**config.mk**
```make
export PLATFORM = ihp-sg13g2
export DESIGN_NAME = cla_adder
export DESIGN_NICKNAME = d
export VERILOG_FILES = /design/src/rtl/cla_adder_pkg.sv /design/src/rtl/cla_group4.sv /design/src/rtl/cla_adder.sv
export SDC_FILE = /design/constraint.sdc
export NUM_CORES = 1
export LEC_CHECK = 0
export BUFFER_PORTS_ARGS = -buffer_cell sg13g2_buf_1
export CAP_MARGIN = 40
export CORE_AREA = 18 18 81 84
export CTS_BUF_LIST = sg13g2_buf_16
export CTS_CLUSTER_SIZE = 8
export DETAILED_ROUTE_END_ITERATION = 12
export DIE_AREA = 0 0 99 102
export GPL_ROUTABILITY_DRIVEN = 0
export PLACE_DENSITY = 0.51
export SKIP_CTS_REPAIR_TIMING = 1
export SYNTH_ARGS = -nofsm -noshare
export SYNTH_HDL_FRONTEND = slang
export SYNTH_SLANG_ARGS = --single-unit
```
**constraint.sdc**
```tcl
create_clock -name clk -period 1.1 [get_ports clk]
set_input_delay 0.22 -clock clk [delete_from_list [all_inputs] [get_ports clk]]
set_output_delay 0.22 -clock clk [all_outputs]
set_load 0.01 [all_outputs]
```
**src/rtl/cla_adder_pkg.sv**
```systemverilog
// Shared constants for the registered carry-lookahead adder and its 4-bit group unit.
package cla_adder_pkg;

   localparam int unsigned GROUP_W = 4;

   function automatic int unsigned num_groups(input int unsigned width);
      return width / GROUP_W;
   endfunction

endpackage

```
**src/rtl/cla_group4.sv**
```systemverilog
// 4-bit carry-lookahead unit: flattened in-group carries plus group generate/propagate.
module cla_group4
   import cla_adder_pkg::*;
(
   input  logic [GROUP_W-1:0] a,
   input  logic [GROUP_W-1:0] b,
   input  logic               cin,
   output logic [GROUP_W-1:0] s,
   output logic               G,
   output logic               P
);

   logic [GROUP_W-1:0] g;
   logic [GROUP_W-1:0] p;
   logic [GROUP_W-1:0] c;

   // NOTE: every signal written here is assigned on every pass, so no latch is inferred.
   always_comb begin
      g = a & b;
      p = a ^ b;

      // Each carry is a two-level sum of products of the group carry-in; nothing ripples.
      c[0] = cin;
      c[1] = g[0] | (p[0] & cin);
      c[2] = g[1] | (p[1] & g[0]) | (p[1] & p[0] & cin);
      c[3] = g[2] | (p[2] & g[1]) | (p[2] & p[1] & g[0]) | (p[2] & p[1] & p[0] & cin);

      s = p ^ c;
      G = g[3] | (p[3] & g[2]) | (p[3] & p[2] & g[1]) | (p[3] & p[2] & p[1] & g[0]);
      P = &p;
   end

endmodule

```
**src/rtl/cla_adder.sv**
```systemverilog
// Two-stage registered carry-lookahead adder: input registers, WIDTH/4 lookahead groups
// joined by a second-level group-carry lookahead, then output registers.
module cla_adder
   import cla_adder_pkg::*;
#(
   parameter int WIDTH = 4
) (
   input  logic             clk,
   input  logic             rst_n,
   input  logic [WIDTH-1:0] A,
   input  logic [WIDTH-1:0] B,
   input  logic             Cin,
   output logic [WIDTH-1:0] S,
   output logic             Cout,
   output logic [WIDTH-1:0] A1,
   output logic [WIDTH-1:0] B1,
   output logic             Cin1
);

   localparam int NG = int'(num_groups(WIDTH));

   if (WIDTH < 4 || (WIDTH % 4) != 0) begin : g_bad_width
      $error("cla_adder: WIDTH must be a positive multiple of 4");
   end

   logic [WIDTH-1:0] a1_d, a1_q;
   logic [WIDTH-1:0] b1_d, b1_q;
   logic             cin1_d, cin1_q;
   logic [WIDTH-1:0] s_d, s_q;
   logic             cout_d, cout_q;

   logic [NG-1:0]    grp_g;
   logic [NG-1:0]    grp_p;
   logic [NG:0]      grp_c;
   logic [WIDTH-1:0] sum;

   for (genvar k = 0; k < NG; k++) begin : g_grp
      cla_group4 u_grp (
         .a   (a1_q[k*GROUP_W +: GROUP_W]),
         .b   (b1_q[k*GROUP_W +: GROUP_W]),
         .cin (grp_c[k]),
         .s   (sum[k*GROUP_W +: GROUP_W]),
         .G   (grp_g[k]),
         .P   (grp_p[k])
      );
   end

   // Group carry j = OR over m<j of (G[m] & P[m+1..j-1]) | (P[0..j-1] & cin1), fully flattened.
   always_comb begin
      grp_c    = '0;
      grp_c[0] = cin1_q;
      for (int j = 1; j <= NG; j++) begin
         logic acc;
         logic pall;
         acc  = 1'b0;
         pall = 1'b1;
         for (int m = j - 1; m >= 0; m--) begin
            acc  = acc | (pall & grp_g[m]);
            pall = pall & grp_p[m];
         end
         grp_c[j] = acc | (pall & cin1_q);
      end
   end

   always_comb begin
      a1_d   = A;
      b1_d   = B;
      cin1_d = Cin;
      s_d    = sum;
      cout_d = grp_c[NG];
   end

   // NOTE: sequential state uses non-blocking assignments so every flop samples pre-edge values.
   always_ff @(posedge clk or negedge rst_n) begin
      if (!rst_n) begin
         a1_q   <= '0;
         b1_q   <= '0;
         cin1_q <= 1'b0;
         s_q    <= '0;
         cout_q <= 1'b0;
      end else begin
         a1_q   <= a1_d;
         b1_q   <= b1_d;
         cin1_q <= cin1_d;
         s_q    <= s_d;
         cout_q <= cout_d;
      end
   end

   assign A1   = a1_q;
   assign B1   = b1_q;
   assign Cin1 = cin1_q;
   assign S    = s_q;
   assign Cout = cout_q;

endmodule

```
# [After elaboration in Yosys (flattened, before gate mapping)]
# Index checks and enable logic that the tools add are counted.
[word_totals] out_inout_bits=14 elab_cells=34 ff_bits=14 in_bits=11
[op_classes] reduce_logical=1 bitwise_logic=28
[op_table] cell="bitwise AND 1 bit" count=15
[op_table] cell="OR 1 bit" count=10
[op_table] cell="bitwise XOR 4 bit" count=2
[op_table] cell="bitwise AND 4 bit" count=1
[op_table] cell="AND reduction 4 bit" count=1

# [Logic depth before layout (Yosys ltp)]
# Gate-level depths: netlist of run 1.
[logic_depth] ltp_word=6 depth_mapped=5

# [Cells and area by module]
# A second synthesis of run 1 with hierarchy kept.
[unflattened] hier_cells=56 area_unflattened_um2=1130.4
[by_module_without_submodules] mod="cla_adder" area_per_inst_um2=698.5 seq_area_each_um2=685.8 cells_each=15 instances=1
[by_module_without_submodules] mod="cla_group4" area_per_inst_um2=431.8 seq_area_each_um2=0.0 cells_each=41 instances=1

# [Worst setup path after synthesis of run 1]
# Ideal clock, no wire load.
[synth_timing] path_type="register -> register" startpoint="register a1_q[0] (netlist: A1[0])" endpoint="register s_q[3] (netlist: S[3])" t_required_ns=0.977 arrival_time_ns=0.720 synth_period_minus_slack_ns=0.844 setup_time_ns=0.123 path_slack_ns=0.256 stages_incl_launch_ff=6 cell_sequence="dfrbpq_1 o21ai_1 a21oi_2 o21ai_1 nand2_1 xnor2_1"
[synth_via] elab_chain_len=5 elab_cells_between_ends=8 cone_classes="bitwise: 8"
[synth_rtl] element="from (decl)" line="cla_adder.sv:26" source="logic [WIDTH-1:0] a1_d, a1_q;"
[synth_rtl] element="from (signal assigned)" line="cla_adder.sv:76" source="a1_q <= '0;"
[synth_rtl] element="from (signal assigned)" line="cla_adder.sv:82" source="a1_q <= a1_d;"
[synth_rtl] element="bitwise AND 4 bit / bitwise XOR 4 bit (equally long branches)" line="cla_group4.sv:19, cla_group4.sv:20"
[synth_rtl] element="bitwise AND 1 bit" line="cla_group4.sv:26" source="c[3] = g[2] | (p[2] & g[1]) | (p[2] & p[1] & g[0]) | (p[2] & p[1] & p[0] & cin);"
[synth_rtl] element="OR 1 bit / bitwise AND 1 bit (equally long branches)" line="cla_group4.sv:26"
[synth_rtl] element="OR 1 bit *" line="cla_group4.sv:26"
[synth_rtl] element="bitwise XOR 4 bit *" line="cla_group4.sv:28" source="s = p ^ c;"
[synth_rtl] element="named net g_grp[0].u_grp.s[3]" line="cla_group4.sv:8" source="output logic [GROUP_W-1:0] s,"
[synth_rtl] element="to (signal assigned)" line="cla_adder.sv:79" source="s_q <= '0;"
[synth_rtl] element="to (signal assigned)" line="cla_adder.sv:85" source="s_q <= s_d;"
[synth_rtl] element="to (decl)" line="cla_adder.sv:29" source="logic [WIDTH-1:0] s_d, s_q;"
# The timed path passes the listed nets; every way through them passes the cells marked *.

# [Worst setup path after layout of run 1]
# Same ends and word-level chain as after synthesis.

==> results of run 1 <==
==> synthesized netlist by cell type <==
cell type	instances	share of area
dfrbpq_1	14	0.74
xnor2_1	8	0.13
a21oi_2	1	0.016
nand2_1	5	0.039
o21ai_1	4	0.039
a21oi_1	1	0.0098
nor2_1	1	0.0078
a22oi_1	1	0.012
or2_1	1	0.0098
==> metal layers <==
metal | part of all wire | routed length [microns] | vias up
Metal1 | - | - | 188
Metal2 | 0.58 | 895 | 127
Metal3 | 0.40 | 619 | 2
Metal4 | 0.012 | 18 | 0
Metal5 | 0 | 0 | -
==> registers in the layout, summed over array words and instances (netlist names) <==
register and cells:
A1 4, B1 4, S 4, Cin1 1, Cout 1
==> where the power goes <==
group | switching [uW] | internal [uW]
logic | 42.8 | 38.4
clock network | 134 | 397
registers | 14.1 | 728
==> metrics by stage <==
| stage | power [uW] | hold slack, ns | cell area (sq um) | utilization |
|---|---|---|---|---|
| global route | 1410 | 0.170 | 1240 | 0.310 |
| CTS | 1370 | 0.172 | 1240 | 0.310 |
| floorplan | 787 | 0.252 | 925 | - |
| detailed placement | 832 | 0.289 | 1110 | 0.276 |
| finish | 1350 | 0.178 | 1240 | 0.310 |
| global placement | 831 | 0.287 | 1110 | 0.276 |
==> worst min-delay path by stage <==
stage	start	slack, ns	endpoint	cells after the start
2_1_floorplan	A[0]	0.25	A1[0]	0
3_3_place_gp	Cin1	0.29	S[0]	1
3_5_place_dp	Cin1	0.29	S[0]	1
4_1_cts	A[1]	0.17	A1[1]	1
5_1_grt	B[3]	0.17	B1[3]	1
6_report	A[1]	0.18	A1[1]	1
==> logic make-up (layout without fill, tap and decap cells) <==
family / count (synthesis) / after routing / share of synthesized area
DFF: 14 / 14 / 0.741
xor gates and xnor gates: 8 / 8 / 0.125
AOI/OAI and AO/OA: 7 / 7 / 0.0764
and+or+nand+nor: 7 / 7 / 0.0569
buffers and inverters: 0 / 28 / 0
==> cell type report <==
type | instances | area (sq um)
sequential | 14 | 686
fill | 268 | 2770
multi-input combinational | 22 | 240
clock buffer | 3 | 136
timing repair buffer | 25 | 183
==> reports/metrics.cfg, run 1 <==
[logic_synthesis]
synth_cell_type_count = 9
syn-num-nets = 47
synth-seq-cells = 14
avgSynthCellArea_sq_um = 25.7
seq_area_frac_synth = 0.741
yosysWarnings = 1
syn_inst = 36
syn_area_sq_um = 925

[global_route]
grt-busiest-layer = Metal2
gr-usage-metal3 = 0.0364
grt_pass1_wl_microns = 2580
globalRoutemetal4Util = 0
grt_util_all_layers = 0.0263
metal2_usage = 0.0724
grt_overflow = 0
grt_max_degree = 9
grt_pass1_vias = 372
antenna_found_initial = 0

[clock_network]
cts_buffer_depth = 2
cts_made_buffers = 3
ctsHtreeMaxLevel = 1
clkLatencyLatePin_ns = 0.12
cts_root_buf = buf_16
cts_sinks = 14
cts_tree = done
clk_pin_slew_worst_paths_ns = 0.02

[worst_hold_path]
hold_class = in -> reg

[worst_setup_path]
cp_num_buf_inv = 0
crit_type = reg -> reg
cp_top_family = compound AO/OA/AOI/OAI gates
crit_chain = o21ai_1 > a21oi_2 > o21ai_1 > nand2_1 > xnor2_1
max_stage_delay_ns = 0.20
r2r-start = A1[0]
path_depth = 5
rrSetupSlack_ns = 0.22
crit_end = S[3]
worstPathMaxFanout = 5
cp-start-kind = flop
cp_common_cell = o21ai_1
cp.arrival_ns = 0.88
startpoint = A1[0]
crit-reg2reg-capture = S[3]
endpoint_kind = flop
reg2regPathDepth = 5
cp_slowest_cell = dfrbpq_1
cp_data_required_time_ns = 1.10

[placed_design]
numPlacedInstances = 61
pre_cts_ws_ns = 0.233
place_hpwl_microns = 1240
port-buffer-count = 24

[timing]
min_period_over_period = 0.796
layout_min_cycle_time_ns = 0.876
setup_slack_ns = 0.224
relSlewSlack = 0.922
timing.fmax_mhz = 1140
setup_viol = 0
slew_viol_final = 0
drv_fanout = 0
worst_pin_slew_ns = 0.195
finClkSkew_ns = 0.000207
rsz0062_at_grt = no
hold_viol = 0
setup_tns_ns = 0

[die]
fp-row-count = 17
tap_cells = 0
core_sq_um = 4010
die-area_sq_um = 10100
initial_core_util = 0.231
die_w_microns = 99
io_pins = 25
die_h_microns = 102

[power_and_ir_drop]
ir_drop_mv = 2.88
powerDensity_nw_per_um2 = 1090
p_leak_uw = 0.180

[detailed_routing]
drc = 0
wl_per_cell_microns = 23.9
vias = 317
routed_via_density = 4.95
routed_wl_microns = 1530
drtIter0Drc = 24
final_antenna_net_count = 0
first_pass_iters = 4

[final_layout]
stdcell_count = 64
nets = 77
final_common_cell = buf_1
n_antenna_cell = 0
layout_common_cells = buf_1, dfrbpq_1, xnor2_1
drive_gt1_frac = 0.0781
area_delta_synth_final_pct = 34.5

[flow_run]
maxCapViolCount = 0

[outcome]
status = completed

No activity file was read; power rests on OpenSTA's default activity.
==> run 2, diff against run 1 <==
PLACE_DENSITY = 0.52   (was 0.51)
clock period = 0.8 ns   (was 1.1 ns; I/O delays follow)
==> run 2 against run 1 <==
Against the previous run:
- the run now ends with setup timing unresolved
- critical path type unchanged
- critical path depth stayed put
- combinational power is 61% higher
- cell count is 14% higher
- highest routed layer unchanged
- hold slack worse by 0.060 ns
- count of clock-buffer cells in the layout stayed put
- non-clock buffer count is 8 higher
- die area stayed put
- sequential power is 37% higher
- setup slack worse by 0.22 ns
- first-iteration DRC count is 33% lower
- total power is 39% higher
==> reports/metrics.cfg, run 2 (same netlist as run 1, synthesis figures left out) <==
[die]
io_pins = 25
initial_core_util = 0.231
die_w_microns = 99
core_sq_um = 4010
fp-row-count = 17
die-area_sq_um = 10100
tap_cells = 0
die_h_microns = 102

[flow_run]
maxCapViolCount = 0

[worst_hold_path]
hold_class = in -> reg

[power_and_ir_drop]
powerDensity_nw_per_um2 = 1420
ir_drop_mv = 4.19
p_leak_uw = 0.175
p_int_uw = 1620
p_switching_uw = 272
comb_power_share = 0.070
pwr-share-clk = 0.390
swShare = 0.144
seqPwrFrac = 0.540

[clock_network]
clk_pin_slew_worst_paths_ns = 0.02
cts_made_buffers = 3
ctsHtreeMaxLevel = 1
cts_buffer_depth = 2
cts_root_buf = buf_16
clkLatencyLatePin_ns = 0.12
cts_sinks = 14
cts_tree = done

[timing]
drv_fanout = 0
slew_viol_final = 0
worst_pin_slew_ns = 0.216
finClkSkew_ns = 0.000996
rsz0062_at_grt = yes
setup_viol = 1
timing.fmax_mhz = 1250
hold_viol = 0
setup_slack_ns = -0.0000930
min_period_over_period = 1.00
relSlewSlack = 0.914
hold_ws_ns = 0.118
layout_min_cycle_time_ns = 0.800

[detailed_routing]
drtIter0Drc = 16
final_antenna_net_count = 0
routed_wl_microns = 1610
drc = 0
wl_per_cell_microns = 22.1
first_pass_iters = 4
vias = 347
routed_via_density = 4.75

[final_layout]
area_delta_synth_final_pct = 43.3
layout_common_cells = buf_1, dfrbpq_1, xnor2_1
n_antenna_cell = 0
drive_gt1_frac = 0.0959
final_common_cell = buf_1
fillers = 267
nets = 85

[placed_design]
port-buffer-count = 24
pre_cts_ws_ns = 0.00405

[worst_setup_path]
crit_chain = o21ai_1 > a21oi_2 > o21ai_1 > nand2_1 > xnor2_1
endpoint_kind = flop
cp.arrival_ns = 0.80
worstPathMaxFanout = 4
cp_data_required_time_ns = 0.80
cp_common_cell = o21ai_1
crit_type = reg -> reg
cp_top_family = compound AO/OA/AOI/OAI gates
cp_num_buf_inv = 0
max_stage_delay_ns = 0.18
cp_slowest_cell = dfrbpq_2
cp-start-kind = flop

[global_route]
grt_overflow = 0
grt_pass1_vias = 375
antenna_found_initial = 0
grt_pass1_wl_microns = 2380
grt_util_all_layers = 0.0236
grt_max_degree = 9

[outcome]
status = finished with violations
violations = setup timing

## run 2: cell count changes in the layout (fill, tap and decap cells not counted)
cell      before  now
buf_1         24   32
dfrbpq_1      14   12
dfrbpq_2       0    2
buf_2          1    0
buf_8          0    1
inv_1          0    1
## run 2: layout make-up
class | instances | area, sq um | share of cell area
Sequential cell | 14 | 689 | 0.520
Clock inverter | 1 | 5.44 | 0.00410
Clock buffer | 3 | 136 | 0.103
Timing Repair Buffer | 33 | 256 | 0.193
Multi-Input combinational cell | 22 | 240 | 0.181
## run 2: layer usage
metal | up-vias | share of wire | routed length [microns] | GRT usage
Metal1 | 203 | - | - | -
Metal2 | 142 | 0.63 | 1020 | 0.0710
Metal3 | 2 | 0.36 | 582 | 0.0279
Metal4 | 0 | 0.0081 | 13 | 0
Metal5 | - | 0 | 0 | 0
## run 2: metrics by stage
step	std cells	total power, uW	cell area [sq um]	TNS [ns]	util
global placement	69	1160	1180	0	0.295
finish	73	1890	1330	-0.0000930	0.331
detailed placement	69	1160	1180	0	0.295
global route	73	1950	1330	-0.130	0.331
CTS	73	1910	1330	-0.00523	0.331
floorplan	36	1090	929	-0.0213	-
## run 2: worst paths after layout
check / from / end / slack (ns) / cells past startpoint
min in group asynchronous: rst_n / S[2] / 0.38 / 1
max in group asynchronous: rst_n / B1[1] / 0.30 / 2
min: B[3] / B1[3] / 0.12 / 1
max: A1[0] / S[3] / -0.00009 / 5
max reg2reg: A1[0] / S[3] / -0.00009 / 5
min reg2reg: A1[3] / Cout / 0.32 / 2
## run 2: power by group through the flow
stage	clock (uW)	sequential [uW]	combinational [uW]
final	738	1020	131
after global routing	780	1030	145
after CTS	754	1020	136
after detailed placement	0	1030	135
after global placement	0	1030	134
after floorplan	0	1040	41.6
